**config.mk**
```make
export PLATFORM = ihp-sg13g2
export DESIGN_NAME = count_monitor
export DESIGN_NICKNAME = d
export VERILOG_FILES = /design/src/rtl/count_mon_pkg.sv /design/src/rtl/count_monitor_sat_counter.sv /design/src/rtl/count_monitor.sv
export SDC_FILE = /design/constraint.sdc
export NUM_CORES = 1
export LEC_CHECK = 0
export ABC_AREA = 1
export BUFFER_PORTS_ARGS = -buffer_cell sg13g2_buf_2
export CAP_MARGIN = 20
export CORE_MARGIN = 30
export CORE_UTILIZATION = 50
export CTS_CLUSTER_SIZE = 7
export DETAILED_ROUTE_END_ITERATION = 6
export PLACE_DENSITY = 0.73
export SYNTH_ARGS = -nofsm -noshare
export SYNTH_HDL_FRONTEND = slang
export SYNTH_HIERARCHICAL = 1
export SYNTH_SLANG_ARGS = --single-unit
```
**constraint.sdc**
```tcl
create_clock -name clk -period 3.5 [get_ports clk]
set_input_delay 0.35 -clock clk [delete_from_list [all_inputs] [get_ports clk]]
set_output_delay 0.35 -clock clk [all_outputs]
set_load 0.02 [all_outputs]
```
**src/rtl/count_mon_pkg.sv**
```systemverilog
// count_mon_pkg: shared encodings for count_monitor.
//   dir_e   : step classification, also the encoding driven on the dir port
//   state_e : monitor FSM states
package count_mon_pkg;

  typedef enum logic [1:0] {
    DIR_HOLD = 2'b00,
    DIR_UP   = 2'b01,
    DIR_DN   = 2'b10,
    DIR_JMP  = 2'b11
  } dir_e;

  typedef enum logic [1:0] {
    S_INIT = 2'b00,
    S_HOLD = 2'b01,
    S_UP   = 2'b10,
    S_DN   = 2'b11
  } state_e;

endpackage

```
**src/rtl/count_monitor_sat_counter.sv**
```systemverilog
// sat_counter: saturating event counter with synchronous clear.
//   clk, rst_n : clock, async active-low reset
//   inc        : count one event this edge
//   clr        : clear this edge (an event on the same edge still counts -> 1)
//   value      : current count, sticks at all-ones
module sat_counter #(
  parameter int CNT_W = 8
) (
  input  logic             clk,
  input  logic             rst_n,
  input  logic             inc,
  input  logic             clr,
  output logic [CNT_W-1:0] value
);

  localparam logic [CNT_W-1:0] ONE = CNT_W'(1);

  always_ff @(posedge clk or negedge rst_n) begin
    if (!rst_n)
      value <= '0;
    else if (clr)
      value <= inc ? ONE : '0;
    else if (inc && (value != '1))
      value <= value + ONE;
  end

endmodule

```
**src/rtl/count_monitor.sv**
```systemverilog
// count_monitor: observes an up/down counter's Q each clock and classifies
// every step as hold / up / down / jump, counting wraps and illegal jumps.
//   clk         : same clock as the monitored counter
//   REST        : async active-low reset
//   Q           : monitored count
//   err_clr     : sync clear of err and jump_cnt (a same-edge jump wins)
//   dir         : last classification (00 hold, 01 up, 10 down, 11 jump)
//   turn        : one-cycle pulse on a direction reversal
//   wrap_up_cnt : saturating count of max->0 up-steps
//   wrap_dn_cnt : saturating count of 0->max down-steps
//   jump_cnt    : saturating count of illegal jumps
//   err         : sticky illegal-jump flag
module count_monitor
  import count_mon_pkg::*;
#(
  parameter int WIDTH = 3,
  parameter int CNT_W = 8
) (
  input  logic             clk,
  input  logic             REST,
  input  logic [WIDTH-1:0] Q,
  input  logic             err_clr,
  output logic [1:0]       dir,
  output logic             turn,
  output logic [CNT_W-1:0] wrap_up_cnt,
  output logic [CNT_W-1:0] wrap_dn_cnt,
  output logic [CNT_W-1:0] jump_cnt,
  output logic             err
);

  localparam logic [WIDTH-1:0] ONE      = WIDTH'(1);
  localparam logic [WIDTH-1:0] ALL_ONES = '1;

  state_e           state, state_nxt;
  logic [WIDTH-1:0] q_prev;
  logic [WIDTH-1:0] delta;
  dir_e             step;
  logic             last_dir;   // 0 = up, 1 = down
  logic             last_vld;
  logic             is_up, is_dn, is_jmp;
  logic             turn_nxt;
  logic             wrap_up_ev, wrap_dn_ev;

  // Step classifier + next state. Modular difference makes wraps look like
  // ordinary +1/-1 steps. INIT only primes q_prev, so nothing is classified.
  always_comb begin
    delta     = Q - q_prev;
    step      = DIR_HOLD;
    state_nxt = state;
    if (state == S_INIT) begin
      state_nxt = S_HOLD;
    end else begin
      if (delta == '0)            step = DIR_HOLD;
      else if (delta == ONE)      step = DIR_UP;
      else if (delta == ALL_ONES) step = DIR_DN;
      else                        step = DIR_JMP;
      case (step)
        DIR_UP:  state_nxt = S_UP;
        DIR_DN:  state_nxt = S_DN;
        default: state_nxt = S_HOLD;
      endcase
    end
  end

  assign is_up  = (step == DIR_UP);
  assign is_dn  = (step == DIR_DN);
  assign is_jmp = (step == DIR_JMP);

  // Reversal is measured against the last non-hold direction, so holds
  // in between do not hide a turn; a jump invalidates that history.
  assign turn_nxt   = (is_up || is_dn) && last_vld && (is_dn != last_dir);
  assign wrap_up_ev = is_up && (q_prev == ALL_ONES) && (Q == '0);
  assign wrap_dn_ev = is_dn && (q_prev == '0) && (Q == ALL_ONES);

  always_ff @(posedge clk or negedge REST) begin
    if (!REST) begin
      state    <= S_INIT;
      q_prev   <= '0;
      dir      <= DIR_HOLD;
      turn     <= 1'b0;
      last_dir <= 1'b0;
      last_vld <= 1'b0;
      err      <= 1'b0;
    end else begin
      state  <= state_nxt;
      q_prev <= Q;
      dir    <= step;
      turn   <= turn_nxt;
      if (is_up || is_dn) begin
        last_dir <= is_dn;
        last_vld <= 1'b1;
      end else if (is_jmp) begin
        last_vld <= 1'b0;
      end
      if (is_jmp)       err <= 1'b1;
      else if (err_clr) err <= 1'b0;
    end
  end

  sat_counter #(.CNT_W(CNT_W)) u_wrap_up (
    .clk   (clk),
    .rst_n (REST),
    .inc   (wrap_up_ev),
    .clr   (1'b0),
    .value (wrap_up_cnt)
  );

  sat_counter #(.CNT_W(CNT_W)) u_wrap_dn (
    .clk   (clk),
    .rst_n (REST),
    .inc   (wrap_dn_ev),
    .clr   (1'b0),
    .value (wrap_dn_cnt)
  );

  sat_counter #(.CNT_W(CNT_W)) u_jump (
    .clk   (clk),
    .rst_n (REST),
    .inc   (is_jmp),
    .clr   (err_clr),
    .value (jump_cnt)
  );

endmodule
```
==> parameters.txt, run 1 <==
Parameter                              Value

Timing
  Max frequency    618 MHz
  Hold slack final    0.225 ns
  Time the final worst path needs with I/O delays and setup    1.62 ns
  Fin crit share    46.2%
  Setup WS post-layout    1.88 ns
  Transition time at the pin with the least slew margin    0.323 ns
  Final Hold Viols    0
  Setup repair after global routing missed its margin    false
  Headroom to the max-slew limit    87.1%
  Final setup skew    0.00418 ns
  Setup_tns    0 ns
  Total count of max-transition violations in the final report    0
  Max-fanout violation count    0
  Final setup fails    0

GRT
  Number of global-route vias before repair    1606
  Aggregate global routing overflow    0
  Initial antenna violation count    0
  GRT Util Overall    4.21%
  Largest net degree at the start of global routing    11
  Global-route wire length before repair    9.51 mm

Setup path
  Type of origin of the critical path    flop
  Crit end category    flop
  Data required time of the worst path    3.61 ns
  Most common cell type on the critical path    sg13g2_nand2_1
  Critical path, cell by cell    xor2_1 > nand2_1 > nand2_1 > nor2_1 > nand3_1 > nor4_1 > nand2_2 > nand2_2 > nand2_1 > nand2_1
  Critical path's top delay family    simple AND/OR/NAND/NOR gates
  Crit-path max cell delay    0.30 ns
  Signal arrival time at the worst endpoint    1.72 ns
  Crit path kind    flop to flop
  Slowest-stage cell, CP    sg13g2_nor4_1
  Max FO, Critical Path    8
  Total buffers and inverters traversed by the critical path    0

Place
  IO Port Bufs    33
  Worst setup slack before clock tree synthesis    1.70 ns
  Post-detail-place hpwl    4.58 mm
  Weighted congestion reported at the end of routability-driven placement    0.477

Die
  Die width    143 um
  Top-level port count    34
  Tap cell count    0
  Starting utilization of the core area    52.4%
  Num rows    21
  Core area    6550 um2
  Y dimension of the die    143 um
  Die Outline Area    20400 um2

Power
  Switching part of the total power    21.5%
  Combinational cell fraction of total power    13.5%
  Power per standard cell area    238 nW/um2
  NetSw    0.200 mW
  Worst vdd rail ir drop    1.88 mV
  Fraction of power consumed by sequential logic    65.4%
  Pleak    180 nW
  Internal power    0.733 mW
  Clock network power share    21.0%

Route
  Final routed DRC violation total    0
  Via density per instance    5.62
  Via count    1658
  WL per Instance    20.4 um
  Number of DRC markers after the initial detailed-route iteration    77
  Antenna Violating Nets Remaining    0
  1st-pass router iterations    4
  Aggregate routed wire length    6.00 mm

Clock tree
  Clk Latency, worst-skew pair    0.22 ns
  Number of clock buffers inserted by TritonCTS    9
  Root buffer cell    sg13g2_buf_4
  Cells resized by post-CTS repair    0
  Number of buffers on the longest clock path    2
  Clock transition at the registers of the reported paths    0.04 ns
  CTS tree    done
  Total number of clock tree sinks    35
  Deepest level of the CTS H-tree    3
  Total of hold buffers inserted after clock tree synthesis    0
  Post-CTS setup-driven buffer insertion count    0

Synthesis
  Syn. warnings    6
  Avg Inst Size Synth    14.1 um2
  Post-synthesis register bit count    35
  Post-synth top area cell    sg13g2_dfrbpq_1
  Biggest area contributors in the synthesized netlist    sg13g2_dfrbpq_1, sg13g2_nand2_1, sg13g2_nand3_1, sg13g2_nor2_1, sg13g2_nor3_1
  Yosys cell types    23
  Portion of synthesized cell area occupied by the leading cell type    49.9%
  Post-synthesis instance total    244
  Area of the mapped netlist    3440 um2
  Share of synthesized area occupied by flip-flops and latches    49.9%

Finish
  Layout Nets    298
  Diode count    0
  P&R area growth vs syn    14.1%
  Ratio of cells with drive above 1 in the final layout    21.0%

Worst hold path
  HP Class    input pin to flop

Run
  Number of max-capacitance violations reported    0

Status
  Run status    finished, final reports clean
==> final timing paths <==
kind | start | cells after the start | slack (ns) | to
hold / removal | Q[2] | 1 | 0.22 | q_prev[2]
min in group asynchronous | REST | 1 | 0.33 | u_wrap_up/value[6]
hold reg to reg | last_vld | 2 | 0.28 | turn
setup reg to reg | q_prev[1] | 10 | 1.88 | u_wrap_dn/value[2]
max in group asynchronous | REST | 3 | 2.68 | last_vld
setup / recovery | q_prev[1] | 10 | 1.88 | u_wrap_dn/value[2]
==> flip-flops by register name (all words and copies together) (netlist names) <==
register         flops
u_jump/value         8
u_wrap_dn/value      8
u_wrap_up/value      8
q_prev               3
dir                  2
state                2
err                  1
last_dir             1
last_vld             1
turn                 1
==> kinds of logic (layout without fill, tap and decap cells) <==
family                    after synthesis  in the layout  share of synthesized area (%)
xor gates and xnor gates                6              6                           2.53
other                                   1              2                          0.211
AOI/OAI and AO/OA                       9              9                           2.53
DFF                                    35             35                           49.9
buffers and inverters                  32             82                           5.60
and+or+nand+nor                       161            161                           39.2
==> cell usage in the layout (no fill, tap or decap), drive strengths merged <==
cell type and n:
nand4 4, nor3 21, nor4 1, a21oi 6, inv 34, and2 1, nor2b 3, tielo 2
dfrbpq 35, o21ai 3, nor2 30, nand2b 2, xnor2 4, buf 48, nand2 71, xor2 2
nand3 28
==> per-stage QoR <==
stage               power, mW  area, um2  cells  util [%]
floorplan               0.694       3440    245         -
detailed placement      0.744       3760    281      57.4
global placement        0.742       3760    281      57.4
CTS                     0.940       3920    295      59.9
finish                  0.934       3920    295      59.9
global route            0.973       3920    295      59.9
==> layout make-up <==
cell class                      count  area (um2)
Fill cell                         366        2630
Sequential cell                    35        1710
Multi-Input combinational cell    176        1520
Timing Repair Buffer               39         343
Inverter                           29         171
Clock buffer                        9         131
Clock inverter                      5        27.2
Tie cell                            2        14.5
==> cell usage after synthesis <==
library cell and number:
sg13g2_inv_1 24, sg13g2_nand4_1 4, sg13g2_nor3_2 3, sg13g2_xnor2_1 4, sg13g2_nand3_1 28, sg13g2_nor4_1 1, sg13g2_inv_4 1, sg13g2_o21ai_1 3
sg13g2_nand2_2 10, sg13g2_buf_1 3, sg13g2_nor2b_1 3, sg13g2_nor2_1 29, sg13g2_a21oi_1 5, sg13g2_tielo 1, sg13g2_nand2b_1 2, sg13g2_dfrbpq_1 35
sg13g2_inv_2 4, sg13g2_and2_1 1, sg13g2_nor2_2 1, sg13g2_nor3_1 18, sg13g2_a21oi_2 1, sg13g2_nand2_1 61, sg13g2_xor2_1 2
==> power groups by stage <==
stage | logic [mW] | clock network [mW] | registers, mW
global placement | 0.125 | 0 | 0.617
finish | 0.126 | 0.197 | 0.611
floorplan | 0.0640 | 0 | 0.630
CTS | 0.127 | 0.202 | 0.611
global route | 0.142 | 0.217 | 0.614
detailed placement | 0.126 | 0 | 0.618
==> routing by layer <==
| layer | track usage (%) | routed length (um) |
|---|---|---|
| Metal2 | 10.7 | 3190 |
| Metal4 | 0 | 116 |
| Metal3 | 6.62 | 2690 |
| Metal5 | 0 | 0 |
Note: power is estimated with default switching activity, not from simulation.
==> inputs of run 2 (changes only) <==
==> constraint.sdc (replaced) <==
create_clock -name clk -period 1.6 [get_ports clk]
set_input_delay 0.16 -clock clk [delete_from_list [all_inputs] [get_ports clk]]
set_output_delay 0.16 -clock clk [all_outputs]
set_load 0.02 [all_outputs]
==> run 2 against run 1 <==
Net effect: worst hold slack got worse by 0.18 ns; sequential share of layout area down 0.44 points; final cell count grew 1.0%; flip-flop and latch count unchanged; via count shrank 1.0%; final area grew 1.0%; wire length decreased by 1.6%; first-iteration DRC count up 62%; critical path depth unchanged; die area did not move; critical path type unchanged; largest power group unchanged.
==> parameters.txt, run 2 (synthesis results as in run 1) <==
Parameter                              Value

Timing
  Final setup skew    0.00270 ns (was 0.00418 ns)
  Setup WS post-layout    0.188 ns (was 1.88 ns)
  Total count of max-transition violations in the final report    0 (unchanged)
  Final Hold Viols    0 (unchanged)
  Headroom to the max-slew limit    91.0% (was 87.1%)
  Max-fanout violation count    0 (unchanged)
  Setup repair after global routing missed its margin    false (unchanged)
  Final setup fails    0 (unchanged)
  Hold slack final    0.0404 ns (was 0.225 ns)
  Setup_tns    0 ns (unchanged)
  Max frequency    708 MHz (was 618 MHz)
  Time the final worst path needs with I/O delays and setup    1.41 ns (was 1.62 ns)
  Transition time at the pin with the least slew margin    0.225 ns (was 0.323 ns)
  Fin crit share    88.3% (was 46.2%)

Finish
  Layout Nets    301 (was 298)
  Largest registers ranked by flip-flop count    u_jump/value (8), u_wrap_dn/value (8), u_wrap_up/value (8) (unchanged)
  Design Area, Final    3960 um2 (was 3920 um2)
  Final core utilization    60.5% (was 59.9%)
  P&R area growth vs syn    15.3% (was 14.1%)
  Commonest cells after routing, fill and taps aside    sg13g2_nand2_1, sg13g2_dfrbpq_1, sg13g2_buf_2, sg13g2_nor2_1, sg13g2_inv_1 (unchanged)
  Ratio of cells with drive above 1 in the final layout    21.5% (was 21.0%)
  Most common cell after layout, fill and taps aside    sg13g2_nand2_1 (unchanged)
  Post-Layout Cell Count    298 (was 295)
  Diode count    0 (unchanged)

Power
  Pleak    177 nW (was 180 nW)
  Power per standard cell area    513 nW/um2 (was 238 nW/um2)
  Final Power    2.03 mW (was 0.934 mW)
  Worst vdd rail ir drop    12.9 mV (was 1.88 mV)

Worst hold path
  HP Class    input pin to flop (unchanged)

Die
  Top-level port count    34 (unchanged)
  Starting utilization of the core area    52.4% (unchanged)
  Y dimension of the die    143 um (unchanged)
  Die width    143 um (unchanged)
  Tap cell count    0 (unchanged)
  Core area    6550 um2 (unchanged)
  Num rows    21 (unchanged)
  Die Outline Area    20400 um2 (unchanged)

Route
  Via count    1641 (was 1658)
  Antenna Violating Nets Remaining    0 (unchanged)
  WL per Instance    19.8 um (was 20.4 um)
  Number of DRC markers after the initial detailed-route iteration    125 (was 77)
  1st-pass router iterations    4 (unchanged)
  Via density per instance    5.51 (was 5.62)
  Aggregate routed wire length    5.91 mm (was 6.00 mm)
  Final routed DRC violation total    0 (unchanged)

Clock tree
  Clk Latency, worst-skew pair    0.22 ns (about the same)
  Cells resized by post-CTS repair    0 (unchanged)
  Number of clock buffers inserted by TritonCTS    9 (unchanged)
  Post-CTS setup-driven buffer insertion count    0 (unchanged)
  Clock transition at the registers of the reported paths    0.04 ns (about the same)
  Deepest level of the CTS H-tree    3 (unchanged)
  Total of hold buffers inserted after clock tree synthesis    0 (unchanged)
  CTS tree    done (unchanged)
  Number of buffers on the longest clock path    2 (unchanged)
  Total number of clock tree sinks    35 (unchanged)
  Root buffer cell    sg13g2_buf_4 (unchanged)

Setup path
  Data required time of the worst path    1.70 ns (was 3.61 ns)
  Type of origin of the critical path    flop (unchanged)
  Signal arrival time at the worst endpoint    1.51 ns (was 1.72 ns)
  Crit end category    flop (unchanged)
  Max FO, Critical Path    8 (unchanged)
  Crit path kind    flop to flop (unchanged)

Run
  Number of max-capacitance violations reported    0 (unchanged)

GRT
  Metal4 layer usage reported by global route    0% (unchanged)
  GRT Util Overall    4.05% (was 4.21%)
  Most used routing layer    Metal2 (unchanged)
  Global-route wire length before repair    9.14 mm (was 9.51 mm)
  Metal3 Use GR    6.25% (was 6.62%)
  Largest net degree at the start of global routing    11 (unchanged)
  Number of global-route vias before repair    1539 (was 1606)
  Routing usage on Metal2    10.4% (was 10.7%)
  Aggregate global routing overflow    0 (unchanged)
  Initial antenna violation count    0 (unchanged)

Place
  IO Port Bufs    33 (unchanged)
  Placed Cells incl. Taps    284 (was 281)
  Worst setup slack before clock tree synthesis    0.153 ns (was 1.70 ns)
  Weighted congestion reported at the end of routability-driven placement    0.477 (about the same)
  Dpl cell area    3790 um2 (was 3760 um2)
  Post-detail-place hpwl    4.58 mm (about the same)

Status
  Run status    finished, final reports clean (unchanged)
-- run 2: cell types whose count changed in the layout (fill, tap and decap cells not counted) --
cell and change:
sg13g2_nor4_1 -1, sg13g2_buf_1 +2, sg13g2_buf_4 +1, sg13g2_nor4_2 +1
-- run 2: layout make-up --
type	count	area [um2]
multi-input cells	176	1530
flip-flops and latches	35	1710
repair buffers	42	372
tie cells	2	14.5
clock buffers	9	131
fillers	360	2590
clock inverters	5	27.2
inverters	29	171
-- run 2: worst max-delay path: stages, from the launching register on --
cell and delay [ns]:
sg13g2_dfrbpq_1 0.27, sg13g2_xor2_1 0.12, sg13g2_nand2_1 0.05, sg13g2_nand2_1 0.06, sg13g2_nor2_1 0.11, sg13g2_nand3_1 0.18
sg13g2_nor4_2 0.15, sg13g2_nand2_2 0.15, sg13g2_nand2_2 0.11, sg13g2_nand2_1 0.06, sg13g2_nand2_1 0.04
-- run 2: worst paths after layout --
path / startpoint / to / slack [ns] / cells after the start
max: q_prev[1] / u_wrap_dn/value[1] / 0.19 / 10
min: Q[2] / q_prev[2] / 0.04 / 1
max reg2reg: q_prev[1] / u_wrap_dn/value[1] / 0.19 / 10
min reg2reg: last_vld / turn / 0.28 / 2
max in group asynchronous: REST / u_wrap_dn/value[7] / 1.02 / 3
min in group asynchronous: REST / u_wrap_up/value[3] / 0.18 / 1
-- run 2: power breakdown --
| group | internal (mW) | total, mW | switching (mW) |
|---|---|---|---|
| clock network | 0.215 | 0.423 | 0.207 |
| logic | 0.100 | 0.273 | 0.173 |
| registers | 1.29 | 1.34 | 0.0465 |
-- run 2: layer usage --
metal | part of all wire [%] | wire, um | vias to the layer above
Metal5 | 0 | 0 | -
Metal3 | 44 | 2610 | 39
Metal4 | 2.7 | 157 | 0
Metal1 | - | - | 908
Metal2 | 53 | 3140 | 694
==> inputs of run 3 (changes only) <==
--- a/config.mk
+++ b/config.mk
@@ -12,6 +12,8 @@
 export CORE_UTILIZATION = 50
 export CTS_CLUSTER_SIZE = 7
 export DETAILED_ROUTE_END_ITERATION = 6
+export GPL_TIMING_DRIVEN = 0
+export MAX_ROUTING_LAYER = Metal4
 export PLACE_DENSITY = 0.73
 export SYNTH_ARGS = -nofsm -noshare
 export SYNTH_HDL_FRONTEND = slang
==> run 3 against run 2 <==
Net effect: fmax shrank 1.7%; wire length rose by 6.6%; flip-flop and latch count stayed put; clock power increased by 3%; critical path type unchanged; largest power group unchanged.
==> parameters.txt, run 3 (synthesis results as in run 1) <==
Parameter                              Value

Status
  Run status    finished, final reports clean (unchanged)

Clock tree
  CTS tree    done (unchanged)
  Total number of clock tree sinks    35 (unchanged)
  Clk Latency, worst-skew pair    0.23 ns (was 0.22 ns)
  Root buffer cell    sg13g2_buf_4 (unchanged)
  Number of buffers on the longest clock path    2 (unchanged)
  Deepest level of the CTS H-tree    3 (unchanged)
  Clock transition at the registers of the reported paths    0.04 ns (about the same)
  Total of hold buffers inserted after clock tree synthesis    0 (unchanged)
  Number of clock buffers inserted by TritonCTS    9 (unchanged)

Timing
  Max-fanout violation count    0 (unchanged)
  Headroom to the max-slew limit    90.4% (was 91.0%)
  Hold slack final    0.0335 ns (was 0.0404 ns)
  Max frequency    696 MHz (was 708 MHz)
  Setup repair after global routing missed its margin    false (unchanged)
  Final Hold Viols    0 (unchanged)
  Transition time at the pin with the least slew margin    0.240 ns (was 0.225 ns)
  Final setup skew    0.00587 ns (was 0.00270 ns)
  Total count of max-transition violations in the final report    0 (unchanged)
  Time the final worst path needs with I/O delays and setup    1.44 ns (was 1.41 ns)
  Final setup fails    0 (unchanged)
  Fin crit share    89.8% (was 88.3%)

GRT
  Aggregate global routing overflow    0 (unchanged)
  Global-route wire length before repair    9.71 mm (was 9.14 mm)
  Largest net degree at the start of global routing    11 (unchanged)
  Initial antenna violation count    0 (unchanged)
  GRT Util Overall    6.02% (was 4.05%)
  Number of global-route vias before repair    1623 (was 1539)

Route
  1st-pass router iterations    4 (unchanged)
  Number of DRC markers after the initial detailed-route iteration    96 (was 125)
  Antenna Violating Nets Remaining    0 (unchanged)
  Aggregate routed wire length    6.29 mm (was 5.91 mm)
  Detailed-routed wire length on Metal3    2.83 mm (was 2.61 mm)
  Metal2 Routed Length    3.43 mm (was 3.14 mm)
  Sum of Metal4 wire segment lengths after detailed routing    32 um (was 157 um)
  WL per Instance    20.5 um (was 19.8 um)
  Via count    1672 (was 1641)
  Final routed DRC violation total    0 (unchanged)
  Via density per instance    5.45 (was 5.51)

Finish
  Layout Nets    310 (was 301)
  Commonest cells after routing, fill and taps aside    sg13g2_nand2_1, sg13g2_dfrbpq_1, sg13g2_buf_2, sg13g2_inv_1 (was sg13g2_nand2_1, sg13g2_dfrbpq_1, sg13g2_buf_2, sg13g2_nor2_1, sg13g2_inv_1)
  Design Area, Final    4030 um2 (was 3960 um2)
  Post-Layout Cell Count    307 (was 298)
  Diode count    0 (unchanged)
  P&R area growth vs syn    17.3% (was 15.3%)
  Ratio of cells with drive above 1 in the final layout    21.2% (was 21.5%)
  Most common cell after layout, fill and taps aside    sg13g2_nand2_1 (unchanged)
  Largest registers ranked by flip-flop count    u_jump/value (8), u_wrap_dn/value (8), u_wrap_up/value (8) (unchanged)

Die
  Y dimension of the die    143 um (unchanged)
  Tap cell count    0 (unchanged)
  Core area    6550 um2 (unchanged)
  Num rows    21 (unchanged)
  Top-level port count    34 (unchanged)
  Die width    143 um (unchanged)
  Die Outline Area    20400 um2 (unchanged)
  Starting utilization of the core area    52.4% (unchanged)

Place
  Dpl cell area    3790 um2 (about the same)
  Post-detail-place hpwl    4.64 mm (was 4.58 mm)
  IO Port Bufs    33 (unchanged)
  Weighted congestion reported at the end of routability-driven placement    0.585 (was 0.477)
  Placed Cells incl. Taps    284 (unchanged)

Setup path
  Total buffers and inverters traversed by the critical path    1 (was 0)
  Max FO, Critical Path    6 (was 8)
  Critical path's top delay family    simple AND/OR/NAND/NOR gates (unchanged)
  Signal arrival time at the worst endpoint    1.55 ns (was 1.51 ns)
  Crit-path max cell delay    0.26 ns (was 0.27 ns)
  Worst Reg2Reg Path Length in Cells    10 (unchanged)
  Crit path depth    10 (unchanged)
  Crit Reg-Reg Endpoint    u_wrap_dn/value[2] (was u_wrap_dn/value[1])
  Worst reg2reg startpoint    q_prev[1] (unchanged)
  Most common cell type on the critical path    sg13g2_nand2_1 (unchanged)
  Type of origin of the critical path    flop (unchanged)
  Data required time of the worst path    1.71 ns (was 1.70 ns)
  Slowest-stage cell, CP    sg13g2_dfrbpq_1 (unchanged)
  Launching instance or port of the critical path    q_prev[1] (unchanged)
  Critical path, cell by cell    xor2_1 > nand2_1 > nand2_1 > nor2_1 > nand3_1 > nor4_2 > nand2_2 > buf_1 > nand3_1 > nand2_1 (was xor2_1 > nand2_1 > nand2_1 > nor2_1 > nand3_1 > nor4_2 > nand2_2 > nand2_2 > nand2_1 > nand2_1)
  Crit path kind    flop to flop (unchanged)
  Crit end category    flop (unchanged)
  Worst R2R Setup Slack    0.16 ns (was 0.19 ns)
  Critical Path Sink    u_wrap_dn/value[2] (was u_wrap_dn/value[1])

Power
  Power per standard cell area    510 nW/um2 (was 513 nW/um2)
  Switching part of the total power    21.6% (was 21.0%)
  Worst vdd rail ir drop    2.99 mV (was 12.9 mV)
  Pleak    172 nW (was 177 nW)
  Combinational cell fraction of total power    13.8% (was 13.4%)
  Clock network power share    21.1% (was 20.8%)
  NetSw    0.445 mW (was 0.427 mW)
  Fraction of power consumed by sequential logic    65.1% (was 65.8%)
  Internal power    1.61 mW (about the same)

Worst hold path
  HP Class    input pin to flop (unchanged)
  Hold Startpoint    Q[2] (unchanged)
  Worst hold path stage count    1 (unchanged)

Run
  Number of max-capacitance violations reported    0 (unchanged)
-- run 3: worst reg2reg max path: stages (launching register included) --
cell             delay, ns
sg13g2_dfrbpq_1       0.26
sg13g2_xor2_1         0.12
sg13g2_nand2_1        0.05
sg13g2_nand2_1        0.06
sg13g2_nor2_1         0.12
sg13g2_nand3_1        0.14
sg13g2_nor4_2         0.22
sg13g2_nand2_2        0.14
sg13g2_buf_1          0.12
sg13g2_nand3_1        0.04
sg13g2_nand2_1        0.05
-- run 3: worst min-delay path by stage --
stage                      endpoint  slack (ns)
after CTS                 q_prev[2]        0.02
after floorplan           q_prev[0]        0.19
final                     q_prev[2]        0.03
after global placement    q_prev[2]        0.26
after detailed placement  q_prev[2]        0.27
after global routing      q_prev[2]       0.008
-- run 3: final cells by class --
type | instances | area [um2]
Fill cell | 370 | 2520
Sequential cell | 35 | 1710
Multi-Input combinational cell | 176 | 1540
Timing Repair Buffer | 48 | 415
Inverter | 29 | 171
Clock buffer | 9 | 131
Clock inverter | 5 | 27.2
Buffer | 3 | 21.8
Tie cell | 2 | 14.5
-- run 3: what timing repair did --
action / 4_1_cts / 5_1_grt
hold endpoints to repair: 0 / 0
endpoints found under the setup margin: 7 / 21
gates resized for setup: 1 / 1
gates cloned: 0 / 0
setup buffers: 0 / 9
pin swaps: 0 / 3
-- run 3: power groups by stage --
stage | Combinational (mW) | Sequential [mW] | Clock [mW]
after floorplan | 0.140 | 1.38 | 0
after global placement | 0.272 | 1.35 | 0
after detailed placement | 0.275 | 1.35 | 0
after CTS | 0.280 | 1.34 | 0.448
after global routing | 0.318 | 1.34 | 0.482
final | 0.284 | 1.34 | 0.434
-- run 3: layer usage --
layer	GRT usage [%]	vias up	part of all wire, %
Metal5	-	-	0
Metal4	0	0	0.51
Metal3	6.87	10	45
Metal2	11.0	731	54
Metal1	-	931	-
-- run 3: metrics by stage --
| stage | TNS (ns) | utilization (%) | power (mW) | worst slack (ns) |
|---|---|---|---|---|
| finish | 0 | 61.5 | 2.05 | 0.163 |
| global route | 0 | 61.5 | 2.14 | 0.00278 |
| CTS | 0 | 60.4 | 2.06 | 0.0397 |
| detailed placement | -0.343 | 57.8 | 1.63 | -0.0530 |
| global placement | -0.363 | 57.1 | 1.62 | -0.0598 |
| floorplan | 0 | - | 1.52 | 0.249 |
